$ cat config.mk
export PLATFORM = asap7
export DESIGN_NAME = shift_seq_ctrl
export DESIGN_NICKNAME = d
export VERILOG_FILES = /design/src/rtl/shift_pkg.sv /design/src/rtl/univ_shift_reg.sv /design/src/rtl/shift_seq_ctrl.sv
export SDC_FILE = /design/constraint.sdc
export NUM_CORES = 1
export LEC_CHECK = 0
export BUFFER_PORTS_ARGS = -buffer_cell BUFx2_ASAP7_75t_R
export CORE_MARGIN = 0.75
export CORE_UTILIZATION = 40
export CORNER = BC
export DETAILED_ROUTE_END_ITERATION = 12
export PLACE_DENSITY_LB_ADDON = 0.3
export SLEW_MARGIN = 15
export SYNTH_ARGS = -nofsm -noshare
export SYNTH_HDL_FRONTEND = slang
export SYNTH_HIERARCHICAL = 1
export SYNTH_MINIMUM_KEEP_SIZE = 0
export SYNTH_SLANG_ARGS = --single-unit
$ cat constraint.sdc
# times in ps, capacitances in fF
create_clock -name clk -period 360 [get_ports clk]
set_input_delay 72 -clock clk [delete_from_list [all_inputs] [get_ports clk]]
set_output_delay 72 -clock clk [all_outputs]
set_load 2 [all_outputs]
$ cat src/rtl/shift_pkg.sv
// Shared encodings for the shift sequencer: bank select codes, FSM states
// and the per-bit 4:1 select cell used by the register bank.
package shift_pkg;

    localparam logic [1:0] SEL_HOLD = 2'b00;
    localparam logic [1:0] SEL_LOAD = 2'b01;
    localparam logic [1:0] SEL_UP   = 2'b10;
    localparam logic [1:0] SEL_DOWN = 2'b11;

    typedef enum logic [1:0] {
        IDLE  = 2'd0,
        SHIFT = 2'd1,
        DONE  = 2'd2
    } state_e;

    function automatic logic sel_cell(input logic [1:0] sel, input logic hold_v,
                                      input logic load_v, input logic up_v,
                                      input logic down_v);
        logic r;
        unique case (sel)
            SEL_HOLD: r = hold_v;
            SEL_LOAD: r = load_v;
            SEL_UP:   r = up_v;
            default:  r = down_v;
        endcase
        return r;
    endfunction

endpackage

$ cat src/rtl/univ_shift_reg.sv
// WIDTH-bit universal shift register: one 4:1 select cell per bit choosing
// hold, parallel load, shift up (from ser_in_r) or shift down (from ser_in_l).
module univ_shift_reg
    import shift_pkg::*;
#(
    parameter int WIDTH = 4
) (
    input  logic             clk,
    input  logic             rst,
    input  logic [1:0]       select,
    input  logic [WIDTH-1:0] par_in,
    input  logic             ser_in_r,
    input  logic             ser_in_l,
    output logic [WIDTH-1:0] q
);

    logic [WIDTH-1:0] q_q;
    logic [WIDTH-1:0] q_d;
    logic [WIDTH-1:0] up_in;
    logic [WIDTH-1:0] down_in;

    // Neighbour taps: shift up pulls from the bit below, shift down from the bit above.
    assign up_in   = {q_q[WIDTH-2:0], ser_in_r};
    assign down_in = {ser_in_l, q_q[WIDTH-1:1]};

    for (genvar i = 0; i < WIDTH; i++) begin : g_cell
        assign q_d[i] = sel_cell(select, q_q[i], par_in[i], up_in[i], down_in[i]);
    end

    always_ff @(posedge clk) begin
        if (rst) begin
            q_q <= '0;
        end else begin
            q_q <= q_d;
        end
    end

    assign q = q_q;

endmodule

$ cat src/rtl/shift_seq_ctrl.sv
// Command sequencer for the universal shift register: loads a word, issues the
// requested number of shifts (honouring stall) and pulses done on completion.
//
// state | meaning
// IDLE  | waiting for a command; loads par_in on accept
// SHIFT | issuing shifts until the latched count reaches zero
// DONE  | one-cycle completion pulse, no command accepted
module shift_seq_ctrl
    import shift_pkg::*;
#(
    parameter int WIDTH = 4,
    parameter int CNT_W = 3
) (
    input  logic             clk,
    input  logic             rst,
    input  logic             start_valid,
    output logic             start_ready,
    input  logic             dir,
    input  logic [CNT_W-1:0] length,
    input  logic [WIDTH-1:0] par_in,
    input  logic             ser_in_r,
    input  logic             ser_in_l,
    input  logic             stall,
    output logic [1:0]       select,
    output logic [WIDTH-1:0] q,
    output logic             ser_out,
    output logic             ser_out_valid,
    output logic             busy,
    output logic             done
);

    state_e           state_q;
    logic [CNT_W-1:0] count_q;
    logic             dir_q;

    always_ff @(posedge clk) begin
        if (rst) begin
            state_q <= IDLE;
            count_q <= '0;
            dir_q   <= 1'b0;
        end else begin
            unique case (state_q)
                IDLE: begin
                    if (start_valid) begin
                        dir_q   <= dir;
                        count_q <= length;
                        state_q <= (length != '0) ? SHIFT : DONE;
                    end
                end
                SHIFT: begin
                    if (!stall) begin
                        count_q <= count_q - 1'b1;
                        if (count_q == CNT_W'(1)) begin
                            state_q <= DONE;
                        end
                    end
                end
                DONE: begin
                    state_q <= IDLE;
                end
                default: begin
                    state_q <= IDLE;
                end
            endcase
        end
    end

    always_comb begin
        select = SEL_HOLD;
        unique case (state_q)
            IDLE:    select = start_valid ? SEL_LOAD : SEL_HOLD;
            SHIFT:   select = stall ? SEL_HOLD : (dir_q ? SEL_DOWN : SEL_UP);
            default: select = SEL_HOLD;
        endcase
    end

    univ_shift_reg #(.WIDTH(WIDTH)) u_reg (
        .clk      (clk),
        .rst      (rst),
        .select   (select),
        .par_in   (par_in),
        .ser_in_r (ser_in_r),
        .ser_in_l (ser_in_l),
        .q        (q)
    );

    // Ready is masked during reset so no command is taken on a reset edge.
    assign start_ready   = (state_q == IDLE) && !rst;
    assign busy          = (state_q != IDLE);
    assign done          = (state_q == DONE);
    assign ser_out_valid = (state_q == SHIFT) && !stall;
    assign ser_out       = dir_q ? q[0] : q[WIDTH-1];

endmodule
==> flow_summary.json, run 1 <==
{
  "setup_tns_ps": 0,
  "max_freq_ghz": 3.799,
  "worstPathRequired_ps": 288,
  "cts_tree": "done",
  "hp-class": "reg -> reg",
  "hold_violations": 0,
  "cts-root-buf": "BUFx2",
  "power_density_nw_per_um2": 10810,
  "synth_top_area_cell": "DFFHQNx1",
  "syn_to_final_growth_pct": 23.86,
  "routed_wl_um": 174,
  "num_rows": 18,
  "grt_pass1_wl_um": 295,
  "yosysWarnings": 33,
  "antenna_cells": 0,
  "io_pins": 25,
  "cts_buffer_depth": 2,
  "port_buffers": 24,
  "status": "completed",
  "fin_area_um2": 12.19,
  "firstDrtPassIters": 3,
  "drt_drc_violations_left": 0,
  "postPlaceCellArea_um2": 11.97,
  "wl_per_cell_um": 1.234,
  "design.core.area_um2": 23.88,
  "cts_setup_buffers": 0,
  "crit_fanout": 9,
  "worst_slew_pin_slew_ps": 61.35,
  "cts_buffers": 3,
  "grt_max_degree": 10,
  "synth_cell_type_count": 24,
  "min_period_ps": 263.2,
  "path_cells": "AND2x4 > OA21x2 > AND2x2 > BUFx2",
  "grt_pass1_vias": 771,
  "start_util": 0.4121,
  "cp_slowest_cell": "DFFHQNx1",
  "cts_hold_buffers": 0,
  "synth_top_area_frac": 0.2963,
  "fin_crit_sh": 0.7311,
  "dpl.hpwl_um": 145.3,
  "synth_area_leaders": "DFFHQNx1, INVx1, OA211x2",
  "synth.cell_area_um2": 9.841,
  "p_leak_nw": 6.817,
  "endpoint_kind": "output port",
  "avgSynthCellArea_um2": 0.1172,
  "rsz0062_at_grt": "no",
  "first_iter_violations": 4,
  "ys_ff_latch": 10,
  "dieArea_um2": 41.73,
  "max_slew_margin": 0.8083,
  "die_y_um": 6.460,
  "arrival_ps": 191,
  "fin_nets": 121,
  "synth.yosys.seq_area_share": 0.2963,
  "ant_nets": 0,
  "route.vias.total": 802,
  "syn_nets": 98,
  "grt_use_total": 0.05610,
  "crit_type": "reg -> out",
  "syn_inst": 84,
  "drive_gt1_frac": 0.4286,
  "r2r_setup_slack_ps": 147,
  "max_stage_delay_ps": 59,
  "gp_congestion": 0.4714,
  "clk_latency_ps": 28,
  "clkSlewWorstSetupHoldPaths_ps": 13,
  "vdd_drop_max_mv": 3.631,
  "die_x_um": 6.460,
  "maxCapViolations": 0,
  "finClkSkew_ps": 1.538,
  "cts_sinks": 10,
  "gr-total-overflow": 0,
  "cts_resized": 0,
  "slew_violations": 0,
  "h-tree-depth": 1,
  "finalSetupViolCount": 0,
  "vias_per_cell": 5.688,
  "startpoint_type": "flop"
}
==> stage by stage <==
stage | utilization | std cells | power (mW) | hold slack (ps) | setup slack, ps
floorplan | - | 84 | 0.1017 | 46.54 | 143.5
finish | 0.5104 | 141 | 0.1318 | 49.23 | 96.79
detailed placement | 0.5012 | 138 | 0.1093 | 49.27 | 111.9
global route | 0.5104 | 141 | 0.1373 | 51.89 | 90.22
CTS | 0.5104 | 141 | 0.1324 | 49.66 | 97.35
global placement | 0.5012 | 138 | 0.1090 | 49.04 | 113.2
==> final cells by class <==
type | instances | area, um^2
Clock buffer | 3 | 0.2187
Fill cell | 149 | 11.69
Inverter | 16 | 0.7290
Multi-Input combinational cell | 52 | 5.526
Sequential cell | 10 | 2.916
Tap cell | 36 | 1.050
Timing Repair Buffer | 24 | 1.750
==> synthesized netlist by cell type <==
cell and n:
AND2x2 4, AND2x4 1, AND3x1 4, AND4x1 3, AO21x1 2, AO22x1 1, AO32x1 2, AOI211x1 3
AOI21x1 3, BUFx2 2, BUFx3 1, BUFx6f 3, DFFHQNx1 10, INVx1 14, INVx2 2, NAND2x1 4
NOR2x1 5, NOR3x1 1, OA211x2 5, OA21x2 3, OAI21x1 5, OR2x2 3, OR3x1 2, OR4x1 1
==> layer usage <==
layer	vias to the layer above	wire [um]	global-route usage
M1	324	-	-
M2	403	68	0.1162
M3	54	75	0.1019
M4	21	19	0.03427
M5	0	11	0.02510
M6	0	0	0
M7	-	0	0
==> power breakdown <==
part           internal (mW)  total (mW)  switching, mW  leakage, nW
clock                 0.0112      0.0238         0.0126        0.130
sequential            0.0500      0.0564        0.00644         1.62
combinational         0.0259      0.0516         0.0257         5.06
==> cells in the final DEF (no fill, tap or decap), drive strengths merged <==
master	netlist	layout
BUF	6	27
INV	16	16
DFFHQN	10	10
NOR2	5	5
OAI21	5	5
OA211	5	5
AND2	5	5
NAND2	4	4
AND3	4	4
OA21	3	3
AND4	3	3
OR2	3	3
AOI21	3	3
AOI211	3	3
AO21	2	2
OR3	2	2
AO32	2	2
OR4	1	1
AO22	1	1
NOR3	1	1
==> flip-flops by register name, indices dropped and copies added (netlist names) <==
| signal | cells |
|---|---|
| count_q | 3 |
| state_q | 2 |
| u_reg/q | 4 |
| dir_q | 1 |
==> worst paths after layout <==
check	from	endpoint	cells past startpoint
hold / removal	dir_q	dir_q	2
hold reg to reg	dir_q	dir_q	2
setup / recovery	state_q[0]	select[0]	4
setup reg to reg	state_q[0]	u_reg/q[2]	6
==> worst max-delay path, delay by kind of cell (launching register included) <==
kind / cells / cell delay [ps]
AO/OA/AOI/OAI: 1 / 24
AND/OR/NAND/NOR: 2 / 55
buffers and inverters: 1 / 21
flip-flops: 1 / 59
==> cell families (layout without fill, tap and decap cells) <==
family	Yosys count	after routing	synth area share
AND/OR/NAND/NOR	28	28	0.2681
AO/OA/AOI/OAI	24	24	0.2933
buffers and inverters	22	43	0.1422
flip-flops	10	10	0.2963
(Power assumes the default switching activity.)
==> inputs of run 2 (changes only) <==
clock period = 250 ps   (was 360 ps; I/O delays follow)
==> run 2 against run 1 <==
  * Die area unchanged
  * Routed wire length increased by 1.1%
  * Sequential power increased by 43%
  * Clock skew decreased by 0.21 ps
  * Register-to-register slack got worse by 110 ps
  * Cell count increased by 0.71%
  * Count of clock-buffer cells in the layout increased by 1
  * Clock power increased by 100%
  * Design area increased by 0.96%
  * Total power increased by 55%
  * Critical path type unchanged
  * Largest cell class unchanged
==> flow_summary.json, run 2 (synthesis results as in run 1) <==
{
  "grt_pass1_wl_um": 306,
  "clk_latency_ps": 29,
  "routed_wl_um": 176,
  "drt_drc_violations_left": 0,
  "vias_per_cell": 5.211,
  "vdd_drop_max_mv": 4.583,
  "final_cell_mix": "BUFx2, INVx1, DFFHQNx1",
  "drive_gt1_frac": 0.4340,
  "gr-total-overflow": 0,
  "setup_tns_ps": 0,
  "hold_depth": 2,
  "crit_fanout": 9,
  "antenna_cells": 0,
  "power_density_nw_per_um2": 16570,
  "firstDrtPassIters": 3,
  "grt_pass1_vias": 762,
  "fin_nets": 121,
  "min_period_ps": 241.6,
  "startpoint_type": "flop",
  "cts_buffers": 3,
  "die_x_um": 6.460,
  "first_iter_violations": 20,
  "endpoint_kind": "output port",
  "slew_violations": 0,
  "die_y_um": 6.460,
  "setup_ws_ps": 8.385,
  "cts_sinks": 10,
  "hold_violations": 0,
  "post-place-ws_ps": 41.07,
  "rr_worst_depth": 6,
  "grt_max_degree": 10,
  "max_freq_ghz": 4.139,
  "maxCapViolations": 0,
  "cts_hold_buffers": 0,
  "design.core.area_um2": 23.88,
  "grt_use_total": 0.05682,
  "dieArea_um2": 41.73,
  "worstPathRequired_ps": 200,
  "worst_slew_pin_slew_ps": 59.69,
  "clkSlewWorstSetupHoldPaths_ps": 16,
  "num_rows": 18,
  "fin_crit_sh": 0.9665,
  "dp.cells": 138,
  "h-tree-depth": 1,
  "cts-root-buf": "BUFx2",
  "port_buffers": 24,
  "start_util": 0.4121,
  "gp_congestion": 0.4938,
  "syn_to_final_growth_pct": 25.04,
  "hp-class": "in -> reg",
  "fin_cells": 142,
  "rsz0062_at_grt": "no",
  "crit_type": "reg -> out",
  "p_leak_nw": 6.904,
  "wl_per_cell_um": 1.239,
  "cts_tree": "done",
  "fillers": 140,
  "ant_nets": 0,
  "finalSetupViolCount": 0,
  "cts_buffer_depth": 2,
  "finClkSkew_ps": 1.330,
  "layout_commonest_cell": "BUFx2",
  "max_slew_margin": 0.8135,
  "cts_resized": 0,
  "largest_reg_flops": 4,
  "dpl.hpwl_um": 147.7,
  "cts_setup_buffers": 0,
  "io_pins": 25,
  "arrival_ps": 192,
  "whs_ps": 36.70,
  "route.vias.total": 740,
  "status": "completed"
}
==> run 2: worst paths after layout <==
kind                    from  slack [ps]         end
hold / removal           rst          37  state_q[0]
setup / recovery  state_q[0]           8   select[0]
setup reg to reg  state_q[0]          37  u_reg/q[2]
hold reg to reg        dir_q          50       dir_q
==> run 2: layout make-up <==
| type | instances | area [um^2] | area share |
|---|---|---|---|
| clock buffers | 4 | 0.3353 | 0.02725 |
| flip-flops and latches | 10 | 2.916 | 0.2370 |
| well taps | 36 | 1.050 | 0.08531 |
| multi-input cells | 52 | 5.526 | 0.4491 |
| inverters | 16 | 0.7290 | 0.05924 |
| repair buffers | 24 | 1.750 | 0.1422 |
==> run 2: through the flow <==
stage	total power, mW	utilization	instance area (um^2)
after floorplan	0.1465	-	9.842
after global placement	0.1571	0.5012	11.97
after detailed placement	0.1575	0.5012	11.97
after CTS	0.2051	0.5153	12.31
after global routing	0.2120	0.5153	12.31
final	0.2039	0.5153	12.31
==> run 2: critical path, stage by stage, from the launching register on <==
cell and delay (ps):
DFFHQNx1 60, AND2x4 25, OA21x2 25, AND2x2 30, BUFx2 21
==> run 2: layer usage <==
| layer | share of wire | GRT usage | wire length (um) |
|---|---|---|---|
| M6 | 0 | 0 | 0 |
| M7 | 0 | 0 | 0 |
| M5 | 0.063 | 0.03243 | 11 |
| M4 | 0.080 | 0.02218 | 14 |
| M2 | 0.41 | 0.1280 | 73 |
| M3 | 0.43 | 0.09876 | 76 |
==> run 2: where the power goes <==
group	switching, mW	internal [mW]
Clock	0.0230	0.0257
Sequential	0.00910	0.0717
Combinational	0.0371	0.0372
